[src/rtl/rv32i_types.sv]
// Shared rv32i core types: register index and the hazard controller's FSM state.
package rv32i_types;

    typedef logic [4:0] rv32i_reg;

    typedef enum logic [1:0] {
        RUN      = 2'd0,
        BUBBLE   = 2'd1,
        MEM_WAIT = 2'd2
    } hazard_state_t;

endpackage

[src/rtl/hazard_perf_cnt.sv]
// 32-bit wrapping event counter used for the hazard performance statistics.
module hazard_perf_cnt (
    input  logic        clk,
    input  logic        rst,
    input  logic        inc,
    output logic [31:0] count
);

    always_ff @(posedge clk or posedge rst) begin
        if (rst)
            count <= '0;
        else if (inc)
            count <= count + 32'd1;
    end

endmodule

[src/rtl/hazard_ctrl.sv]
// Hazard/stall controller: memory freeze, EX redirect squash and load-use bubble,
// with combinational pipeline enables and three hazard event counters.
module hazard_ctrl
    import rv32i_types::*;
(
    input  logic        clk,
    input  logic        rst,
    input  rv32i_reg    rs1_ID,
    input  rv32i_reg    rs2_ID,
    input  logic        use_rs1_ID,
    input  logic        use_rs2_ID,
    input  rv32i_reg    rd_EX,
    input  logic        load_regfile_EX,
    input  logic        mem_read_EX,
    input  logic        br_taken_EX,
    input  logic        imem_read,
    input  logic        imem_resp,
    input  logic        dmem_req_MEM,
    input  logic        dmem_resp,
    output logic        load_pc,
    output logic        load_IF_ID,
    output logic        load_ID_EX,
    output logic        load_EX_MEM,
    output logic        load_MEM_WB,
    output logic        flush_IF_ID,
    output logic        flush_ID_EX,
    output logic [31:0] cnt_stall,
    output logic [31:0] cnt_bubble,
    output logic [31:0] cnt_flush
);

    hazard_state_t state, state_next;
    logic mem_busy, lu_hazard;
    logic inc_stall, inc_bubble, inc_flush;

    assign mem_busy  = (imem_read & ~imem_resp) | (dmem_req_MEM & ~dmem_resp);
    assign lu_hazard = mem_read_EX & load_regfile_EX & (rd_EX != 5'd0) &
                       ((use_rs1_ID & (rs1_ID == rd_EX)) |
                        (use_rs2_ID & (rs2_ID == rd_EX)));

    always_comb begin
        load_pc     = 1'b0;
        load_IF_ID  = 1'b0;
        load_ID_EX  = 1'b0;
        load_EX_MEM = 1'b0;
        load_MEM_WB = 1'b0;
        flush_IF_ID = 1'b0;
        flush_ID_EX = 1'b0;
        inc_stall   = 1'b0;
        inc_bubble  = 1'b0;
        inc_flush   = 1'b0;
        state_next  = state;
        if (rst) begin
            state_next = RUN;
        end else if (mem_busy) begin
            state_next = MEM_WAIT;
            inc_stall  = 1'b1;
        end else if (br_taken_EX) begin
            // Any load-use seen now belongs to the wrong path, so it is dropped.
            {load_pc, load_IF_ID, load_ID_EX, load_EX_MEM, load_MEM_WB} = 5'b11111;
            flush_IF_ID = 1'b1;
            flush_ID_EX = 1'b1;
            inc_flush   = 1'b1;
            state_next  = RUN;
        end else if (lu_hazard && state != BUBBLE) begin
            // Hold PC and IF/ID; the consumer re-decodes behind a bubble in EX.
            load_ID_EX  = 1'b1;
            load_EX_MEM = 1'b1;
            load_MEM_WB = 1'b1;
            flush_ID_EX = 1'b1;
            inc_bubble  = 1'b1;
            state_next  = BUBBLE;
        end else begin
            {load_pc, load_IF_ID, load_ID_EX, load_EX_MEM, load_MEM_WB} = 5'b11111;
            state_next = RUN;
        end
    end

    always_ff @(posedge clk or posedge rst) begin
        if (rst)
            state <= RUN;
        else
            state <= state_next;
    end

    hazard_perf_cnt u_cnt_stall  (.clk(clk), .rst(rst), .inc(inc_stall),  .count(cnt_stall));
    hazard_perf_cnt u_cnt_bubble (.clk(clk), .rst(rst), .inc(inc_bubble), .count(cnt_bubble));
    hazard_perf_cnt u_cnt_flush  (.clk(clk), .rst(rst), .inc(inc_flush),  .count(cnt_flush));

endmodule

[config.mk]
export PLATFORM = asap7
export DESIGN_NAME = hazard_ctrl
export DESIGN_NICKNAME = d
export VERILOG_FILES = /design/src/rtl/rv32i_types.sv /design/src/rtl/hazard_perf_cnt.sv /design/src/rtl/hazard_ctrl.sv
export SDC_FILE = /design/constraint.sdc
export NUM_CORES = 1
export LEC_CHECK = 0
export BUFFER_PORTS_ARGS = -buffer_cell BUFx2_ASAP7_75t_R
export CAP_MARGIN = 0
export CORE_AREA = 1 1 16.9 17.1
export CORNER = TC
export DETAILED_ROUTE_END_ITERATION = 8
export DIE_AREA = 0 0 17.9 18.1
export GPL_ROUTABILITY_DRIVEN = 0
export SETUP_SLACK_MARGIN = 15.0
export SLEW_MARGIN = 20
export SYNTH_ARGS = -nofsm -noshare
export SYNTH_HDL_FRONTEND = slang
export SYNTH_SLANG_ARGS = --single-unit
[constraint.sdc]
# times in ps, capacitances in fF
create_clock -name clk -period 691 [get_ports clk]
set_input_delay 138.2 -clock clk [delete_from_list [all_inputs] [get_ports clk]]
set_output_delay 138.2 -clock clk [all_outputs]
set_load 1 [all_outputs]
==> flow_summary.toml, run 1 <==
[outcome]
status = "finished, final reports clean"

[clock_tree]
clkTransAtPathRegs_ps = 32
cts_tree = "done"
clk_path_buf_depth = 2
cts_setup_buffers = 0
clk_latency_ps = 69
clock_sinks = 98
ctsHoldBuffers = 0
htreeDepth = 3
cts_buffers = 9
cts_root_buffer = "BUFx4"
postCtsResizedCells = 0

[timing]
setup_viol = 0
worst_slack_ps = 153
hold_viol = 0
skew_ps = 6.11
slew_headroom = 0.286
rsz0062_at_grt = "false"
drv_slew = 0
finalCritPeriodShare = 0.778
timing.fmax_mhz = 1860
fin_setup_tns_ps = 0
tightest_slew_ps = 228
period_minus_slack_ps = 538

[grt]
grt_pass1_vias = 4809
grt_pass1_wl_mm = 2.38
grt_start_max_net_pins = 75
overflow = 0
track_usage = 0.0565

[logic_synthesis]
syn-mean-instance-area_um2 = 0.154
ys_types = 25
synth_warnings = 1
ys_seq_area_frac = 0.498
synth_seq_cells = 98
syn_inst = 486
syn-cell-area_um2 = 74.6

[critical_path]
critPathArrivalTime_ps = 399
cp_top_family = "buffers and inverters"
endpoint_kind = "output port"
r2r-start = "u_cnt_flush.count[0]"
crit_path_max_fanout = 17
crit_required_ps = 553
critical_path_class = "input port to output port"
path_cells = "BUFx2, INVx1, AO221x1, INVx1, AND2x2, BUFx2"
slowest_delay_ps = 82
crit_path_start_kind = "input port"
cp.buffers_inverters = 4
crit_path_start = "imem_resp"
cp_slowest_cell = "INVx1"

[route]
drtPass1Iterations = 2
route.detailed.drc = 0
avgRoutedWirePerCell_um = 1.78
num_vias = 5090
vias_per_cell = 6.09
wirelength_mm = 1.49
drtIter0Drc = 100
drtAntennaViolNets = 0

[power]
switching_share = 0.354
p_int_uw = 219
p_sw_uw = 120
p_leak_nw = 66.7
pwr-share-comb = 0.238
power_frac_clock = 0.283
ir_drop_uv = 892
pwr-share-seq = 0.479
power_density_nw_per_um2 = 3660

[die]
core_um2 = 252
start_util = 0.296
fp.dieH_um = 18.1
num_rows = 59
ioPinCount = 129
die_area_um2 = 324
die_x_um = 17.9

[final_layout]
final_nets = 739
areaGrowthSynthToFinish_pct = 24.5
diodes = 0
drive_above_1_share = 0.370

[hold_path]
hold_start = "u_cnt_stall.count[16]"
hold_class = "register to register"

[placement]
portBuffers = 128
dp_slack_ps = 157
dp_hpwl_mm = 1.14

[job]
cap_violations = 0
## worst reg2reg max path: stages, from the launching register on
cell	delay, ps
DFFASRHQNx1	82
OR3x1	41
OR4x1	39
OR3x1	52
OR5x1	82
OR5x1	59
XNOR2x2	31
## layout make-up
class / count / area, µm²
clock buffer: 9 / 0.919
tap: 118 / 3.44
clock inverter: 7 / 0.962
sequential: 98 / 37.1
timing repair buffer: 130 / 9.51
multi-input combinational: 269 / 31.9
fill: 1286 / 159
tie: 98 / 4.29
inverter: 107 / 4.71
## cells in the final DEF (no fill, tap or decap), types with 5 or more instances in the layout
| cell type | synthesis | final |
|---|---|---|
| BUFx2 | 10 | 128 |
| INVx1 | 107 | 106 |
| DFFASRHQNx1 | 98 | 98 |
| TIEHIx1 | 1 | 98 |
| XNOR2x2 | 85 | 85 |
| OR3x1 | 56 | 56 |
| OR4x1 | 27 | 27 |
| OR5x1 | 18 | 18 |
| AND2x2 | 15 | 15 |
| NOR2x1 | 13 | 13 |
| OR2x2 | 11 | 11 |
| OAI21x1 | 11 | 11 |
| BUFx4 | 0 | 9 |
| XOR2x2 | 6 | 6 |
| AND3x1 | 5 | 5 |
## logic make-up (layout without fill, tap and decap cells)
group,after synthesis,count (layout),share of synthesized area
compound gates,20,20,0.0307
xor+xnor,93,93,0.200
buf+inv,118,253,0.0736
flops,98,98,0.498
other cells,1,98,0.000586
simple gates,156,156,0.197
## stage by stage
stage | std cells | power [mW] | utilization | hold WS [ps] | cell area (µm²)
floorplan | 583 | 0.220 | - | 59.7 | 78.9
global placement | 820 | 0.249 | 0.361 | 62.9 | 91.0
detailed placement | 820 | 0.249 | 0.361 | 62.8 | 91.0
CTS | 836 | 0.345 | 0.369 | 61.4 | 92.9
global route | 836 | 0.356 | 0.369 | 63.5 | 92.9
finish | 836 | 0.340 | 0.369 | 61.5 | 92.9
## cells in the mapped netlist
| cell type | count | share of area |
|---|---|---|
| NOR2x1 | 13 | 0.015 |
| AOI22x1 | 1 | 0.0020 |
| XNOR2x2 | 85 | 0.18 |
| AO21x1 | 3 | 0.0035 |
| AOI21x1 | 2 | 0.0031 |
| OA21x2 | 1 | 0.0014 |
| BUFx2 | 10 | 0.0098 |
| OR4x1 | 27 | 0.037 |
| AND3x1 | 5 | 0.0059 |
| OR2x2 | 11 | 0.013 |
| AND4x1 | 4 | 0.0055 |
| OR5x1 | 18 | 0.028 |
| AO221x1 | 1 | 0.0020 |
| OAI21x1 | 11 | 0.017 |
| INVx1 | 107 | 0.063 |
| AND5x1 | 3 | 0.0047 |
| NAND2x1 | 4 | 0.0047 |
| DFFASRHQNx1 | 98 | 0.50 |
| AND2x2 | 15 | 0.018 |
| OR3x1 | 56 | 0.066 |
| BUFx3 | 1 | 0.0012 |
| TIEHIx1 | 1 | 0.00059 |
| OA211x2 | 1 | 0.0016 |
| XOR2x2 | 6 | 0.013 |
| XNOR2x1 | 2 | 0.0047 |
## power groups by stage
stage                     Clock, mW  Sequential (mW)  Combinational, mW
final                        0.0963            0.163             0.0808
after global routing          0.105            0.164             0.0865
after CTS                    0.0998            0.163             0.0825
after detailed placement          0            0.167             0.0823
after global placement            0            0.167             0.0819
after floorplan                   0            0.165             0.0552
## routing by layer
layer,global-route usage,vias to the layer above,routed length (µm)
M7,0,-,0
M6,0,0,0
M5,0.0183,0,57
M4,0.0259,76,155
M3,0.104,260,663
M2,0.131,2848,613
M1,-,1906,-
## final timing paths
| check | end | depth (start not counted) | slack (ps) |
|---|---|---|---|
| worst min register to register | u_cnt_stall.count[16] | 1 | 61 |
| worst max-delay path | flush_IF_ID | 6 | 153 |
| min in group asynchronous | u_cnt_stall.count[1] | 2 | 126 |
| worst max register to register | u_cnt_flush.count[31] | 6 | 289 |
| worst min-delay path | u_cnt_stall.count[16] | 1 | 61 |
| max in group asynchronous | u_cnt_bubble.count[12] | 3 | 431 |
## sequential cells by signal (all words and copies together), names as in the netlist
signal / count
u_cnt_bubble.count: 32
state: 2
u_cnt_stall.count: 32
u_cnt_flush.count: 32
Power figures use the tool's default switching activity.
==> inputs of run 2 (changes only) <==
ABC_AREA = 1   (was not set)
CORE_AREA = 1 1 19.2 19.4   (was 1 1 16.9 17.1)
DIE_AREA = 0 0 20.2 20.4   (was 0 0 17.9 18.1)
clock period = 480 ps   (was 691 ps; I/O delays follow)
==> run 2 against run 1 <==
Setup slack got worse by 66 ps; hold slack lost 3.5 ps; total power rose by 49%; combinational power increased by 78%; area after synthesis is 30% higher; clock skew is 0.95 ps lower; non-clock buffer count rose by 3; via count up 26%; cell area grew 24%; highest routed layer unchanged.
==> flow_summary.toml, run 2 <==
[final_layout]
areaGrowthSynthToFinish_pct = 18.4
drive_above_1_share = 0.323
diodes = 0
final_nets = 945
final_cells = 1057
final_cell_mix = "BUFx2, INVx1, DFFASRHQNx1, TIEHIx1, NOR2x1"
largestRegisters = "u_cnt_bubble.count x32, u_cnt_flush.count x32, u_cnt_stall.count x32"
final_common_cell = "BUFx2"
final_area_um2 = 115

[die]
fp.dieH_um = 20.4
die_x_um = 20.2
core_um2 = 328
num_rows = 67
start_util = 0.296
die_area_um2 = 412
ioPinCount = 129

[logic_synthesis]
synth_top_area_frac = 0.382
yosys-top-cells-count = "INVx1, DFFASRHQNx1, NOR2x1, XOR2x2, NAND2x1"
synth_ff_type = "DFFASRHQNx1"
synth_area_leader_cell = "DFFASRHQNx1"
synthTopCellsByArea = "DFFASRHQNx1, XOR2x2, NOR2x1"
ys_seq_area_frac = 0.382
syn_inst = 692
synth.most_common_cell = "INVx1"
ys_types = 36
syn-cell-area_um2 = 97.3
syn-mean-instance-area_um2 = 0.141
synth_warnings = 1
async_flop_share = 1.00
synth_seq_cells = 98

[clock_tree]
ctsHoldBuffers = 0
cts_root_buffer = "BUFx4"
cts_tree = "done"
clkTransAtPathRegs_ps = 27
clock_sinks = 98
cts_buffers = 9
postCtsResizedCells = 0
clk_latency_ps = 68
htreeDepth = 3
clk_path_buf_depth = 2
cts_setup_buffers = 0

[power]
power_density_nw_per_um2 = 4390
p_total_uw = 506
p_leak_nw = 90.5
ir_drop_uv = 1490

[grt]
track_usage = 0.0592
grt_pass1_wl_mm = 3.08
grt_start_max_net_pins = 99
overflow = 0
grt_pass1_vias = 5839

[critical_path]
worstReg2RegEnd = "u_cnt_bubble.count[23]"
r2r-start = "u_cnt_bubble.count[0]"
ff2ff_path_depth = 8
crit_required_ps = 384
regToRegSetupSlack_ps = 167
crit_path_start_kind = "input port"
endpoint_kind = "output port"
cp-endpoint = "load_IF_ID"
crit_path_max_fanout = 4
critical_path_class = "input port to output port"
critPathArrivalTime_ps = 297
crit_path_start = "rd_EX[3]"

[timing]
setup_viol = 0
period_minus_slack_ps = 393
hold_viol = 0
worst_slack_ps = 87.3
timing.fmax_mhz = 2550
rsz0062_at_grt = "false"
drv_slew = 0
slew_headroom = 0.360
fin_setup_tns_ps = 0
skew_ps = 5.16
finalCritPeriodShare = 0.818
tightest_slew_ps = 205

[job]
cap_violations = 0

[route]
num_vias = 6400
wirelength_mm = 2.00
route.detailed.drc = 0
vias_per_cell = 6.05
avgRoutedWirePerCell_um = 1.89
drtIter0Drc = 92
drtPass1Iterations = 3
drtAntennaViolNets = 0

[hold_path]
hold_class = "register to register"

[placement]
place_area_um2 = 114
dp_hpwl_mm = 1.56
dp_slack_ps = 83.6
place_inst = 1042
portBuffers = 128

[outcome]
status = "finished, final reports clean"
run 2: worst min path at each step:
stage,to,cells past startpoint,startpoint
floorplan,u_cnt_stall.count[8],1,u_cnt_stall.count[8]
global placement,u_cnt_stall.count[8],1,u_cnt_stall.count[8]
detailed placement,u_cnt_stall.count[8],1,u_cnt_stall.count[8]
CTS,u_cnt_stall.count[8],1,u_cnt_stall.count[8]
global route,u_cnt_stall.count[8],1,u_cnt_stall.count[8]
finish,u_cnt_stall.count[8],1,u_cnt_stall.count[8]
run 2: stage by stage:
stage               hold slack, ps   util
finish                        57.9  0.351
global route                  60.0  0.351
CTS                           58.3  0.351
detailed placement            58.3  0.346
global placement              58.9  0.346
floorplan                     56.3      -
run 2: logic make-up after synthesis:
kind of cell    share of synthesized area
flops                               0.382
compound gates                     0.0613
simple gates                        0.347
other cells                      0.000450
xor+xnor                            0.135
buf+inv                            0.0740
run 2: critical path, cell delays in order:
cell and delay [ps]:
BUFx2 23, INVx3 11, NAND2x1 10, NAND2x1 12, NOR2x1 15, NAND3x1 24
AOI211x1 50, NOR2x1 28, BUFx2 26
run 2: power breakdown:
| part | internal (mW) | total, mW | switching (mW) |
|---|---|---|---|
| Sequential | 0.211 | 0.231 | 0.0197 |
| Combinational | 0.0643 | 0.144 | 0.0794 |
| Clock | 0.0484 | 0.131 | 0.0828 |
run 2: final cells by class:
cell class	instances	area [µm²]
Inverter	125	5.64
Tie cell	98	4.29
Clock inverter	4	0.321
Clock buffer	11	1.20
Multi-Input combinational cell	454	52.9
Timing Repair Buffer	133	9.83
Fill cell	1588	213
Tap cell	134	3.91
Sequential cell	98	37.1
run 2: per-layer routing:
layer	up-vias	wire, µm	GRT usage
M4	63	201	0.0276
M6	0	0	0
M3	284	909	0.111
M5	0	65	0.0149
M2	3577	822	0.137
M7	-	0	0
M1	2476	-	-
==> inputs of run 3 (changes only) <==
ABC_AREA = 0   (was 1)
CORE_AREA = 1 1 16.9 17.1   (was 1 1 19.2 19.4)
DIE_AREA = 0 0 17.9 18.1   (was 0 0 20.2 20.4)
clock period = 380 ps   (was 480 ps; I/O delays follow)
==> run 3 against run 2 <==
Clock skew hardly changed; total power increased by 26%; clock-buffer cell count grew 1; first-iteration DRC count fell by 20%; register-to-register slack lost 140 ps; utilization is 2.7 points higher; via count is 20% lower; cell area shrank 17%; setup slack worse by 64 ps; highest routed layer unchanged.
==> flow_summary.toml, run 3 (same netlist as run 1, synthesis figures left out) <==
[outcome]
status = "finished, final reports clean"

[route]
wl_m2_um = 628
drtIter0Drc = 74
wl_m3_um = 701
num_vias = 5126
avgRoutedWirePerCell_um = 1.78
wirelength_mm = 1.54
wl_m4_um = 145
route.detailed.drc = 0
drtAntennaViolNets = 0
vias_per_cell = 5.95
drtPass1Iterations = 2

[critical_path]
path_cells = "BUFx2, XOR2x2, OR4x1, OR3x1, AO21x2, AND2x2, BUFx2"
crit_top_cell = "BUFx2"
critical_path_class = "input port to output port"
critPathArrivalTime_ps = 281
regToRegSetupSlack_ps = 28
endpoint_kind = "output port"
worstReg2RegEnd = "u_cnt_flush.count[31]"
ff2ff_path_depth = 6
slowest_delay_ps = 39
crit_path_start_kind = "input port"
cp_slowest_cell = "OR3x1"
r2r-start = "u_cnt_flush.count[1]"
crit_path_max_fanout = 4
crit_required_ps = 304

[hold_path]
whs_endpoint = "state[1]"
hold_start = "imem_read"
hold_path_depth = 3
hold_class = "input port to register"

[final_layout]
fillCellCount = 1279
diodes = 0
largestRegisters = "u_cnt_bubble.count x32, u_cnt_flush.count x32, u_cnt_stall.count x32"
final_cell_mix = "BUFx2, INVx1, DFFASRHQNx1, TIEHIx1, XNOR2x2"
drive_above_1_share = 0.394
areaGrowthSynthToFinish_pct = 27.8
final_common_cell = "BUFx2"
final_nets = 764

[job]
cap_violations = 0

[die]
start_util = 0.296
fp.dieH_um = 18.1
die_area_um2 = 324
core_um2 = 252
num_rows = 59
ioPinCount = 129
die_x_um = 17.9

[grt]
grt_start_max_net_pins = 49
track_usage = 0.0578
grt_pass1_wl_mm = 2.43
overflow = 0
grt_pass1_vias = 4988

[timing]
hold_viol = 0
rsz0062_at_grt = "false"
period_minus_slack_ps = 357
finalCritPeriodShare = 0.939
slew_headroom = 0.663
fin_setup_tns_ps = 0
setup_viol = 0
tightest_slew_ps = 108
drv_slew = 0
timing.fmax_mhz = 2800
whs_ps = 41.9
skew_ps = 5.18

[power]
p_leak_nw = 71.5
ir_drop_uv = 1950
power_density_nw_per_um2 = 6680

[clock_tree]
cts_root_buffer = "BUFx4"
cts_tree = "done"
ctsHoldBuffers = 0
clk_path_buf_depth = 2
clk_latency_ps = 68
clkTransAtPathRegs_ps = 28
clock_sinks = 98
cts_buffers = 9
htreeDepth = 3

[placement]
dp_hpwl_mm = 1.21
portBuffers = 128
[run 3: cell types whose count changed in the layout (fill, tap and decap cells not counted), sizes merged, moves of 36 or more]
cell,delta
NAND2,-59
AND3,-43
XOR2,-71
NAND3,-36
XNOR2,+82
OR3,+52
NOR2,-105
[run 3: timing repair]
item                                    4_1_cts  5_1_grt
setup buffers                                 0        4
pin swaps                                     0        0
gates resized for setup                       1        1
endpoints found under the setup margin        2        4
[run 3: metrics by stage]
step	worst slack (ps)	std cells	util	power [mW]	area, µm²
finish	23.0	861	0.379	0.637	95.4
global placement	15.7	841	0.369	0.464	93.0
global route	15.6	861	0.379	0.665	95.4
detailed placement	13.4	841	0.369	0.464	93.0
CTS	15.1	857	0.377	0.646	95.0
floorplan	12.7	583	-	0.400	78.9
[run 3: cell type report]
type | count | area [µm²] | area share
Clock inverter | 4 | 0.583 | 0.00611
Tie cell | 98 | 4.29 | 0.0449
Tap cell | 118 | 3.44 | 0.0361
Clock buffer | 12 | 1.40 | 0.0147
Timing Repair Buffer | 155 | 11.9 | 0.124
Sequential cell | 98 | 37.1 | 0.389
Inverter | 107 | 4.71 | 0.0494
Multi-Input combinational cell | 269 | 32.0 | 0.335
[run 3: layer usage]
layer  part of all wire  GRT usage  vias to the layer above
M4                0.094     0.0246                       67
M5                0.038     0.0169                        0
M7                    0          0                        -
M1                    -          -                     1956
M6                    0          0                        0
M3                 0.46      0.109                      280
M2                 0.41      0.134                     2823
[run 3: how the worst max path moves through the flow]
stage	startpoint	to	slack (ps)	cells past startpoint
after detailed placement	rd_EX[1]	u_cnt_bubble.count[10]	13	8
after global placement	rd_EX[1]	u_cnt_bubble.count[10]	16	8
after floorplan	u_cnt_bubble.count[3]	u_cnt_bubble.count[29]	13	6
after CTS	u_cnt_flush.count[1]	u_cnt_flush.count[31]	15	6
after global routing	rd_EX[0]	load_IF_ID	16	7
final	rd_EX[1]	load_IF_ID	23	7
[run 3: where the power goes]
part | total [mW] | switching, mW | internal, mW
clock network | 0.182 | 0.109 | 0.0735
logic | 0.164 | 0.0752 | 0.0889
registers | 0.290 | 0.0267 | 0.264
total | 0.637 | 0.211 | 0.426
[run 3: critical path, delay by kind of cell]
| family | cells | cell delay [ps] |
|---|---|---|
| buffers and inverters | 2 | 40 |
| and+or+nand+nor | 3 | 102 |
| xor gates and xnor gates | 1 | 27 |
| AOI/OAI and AO/OA | 1 | 35 |
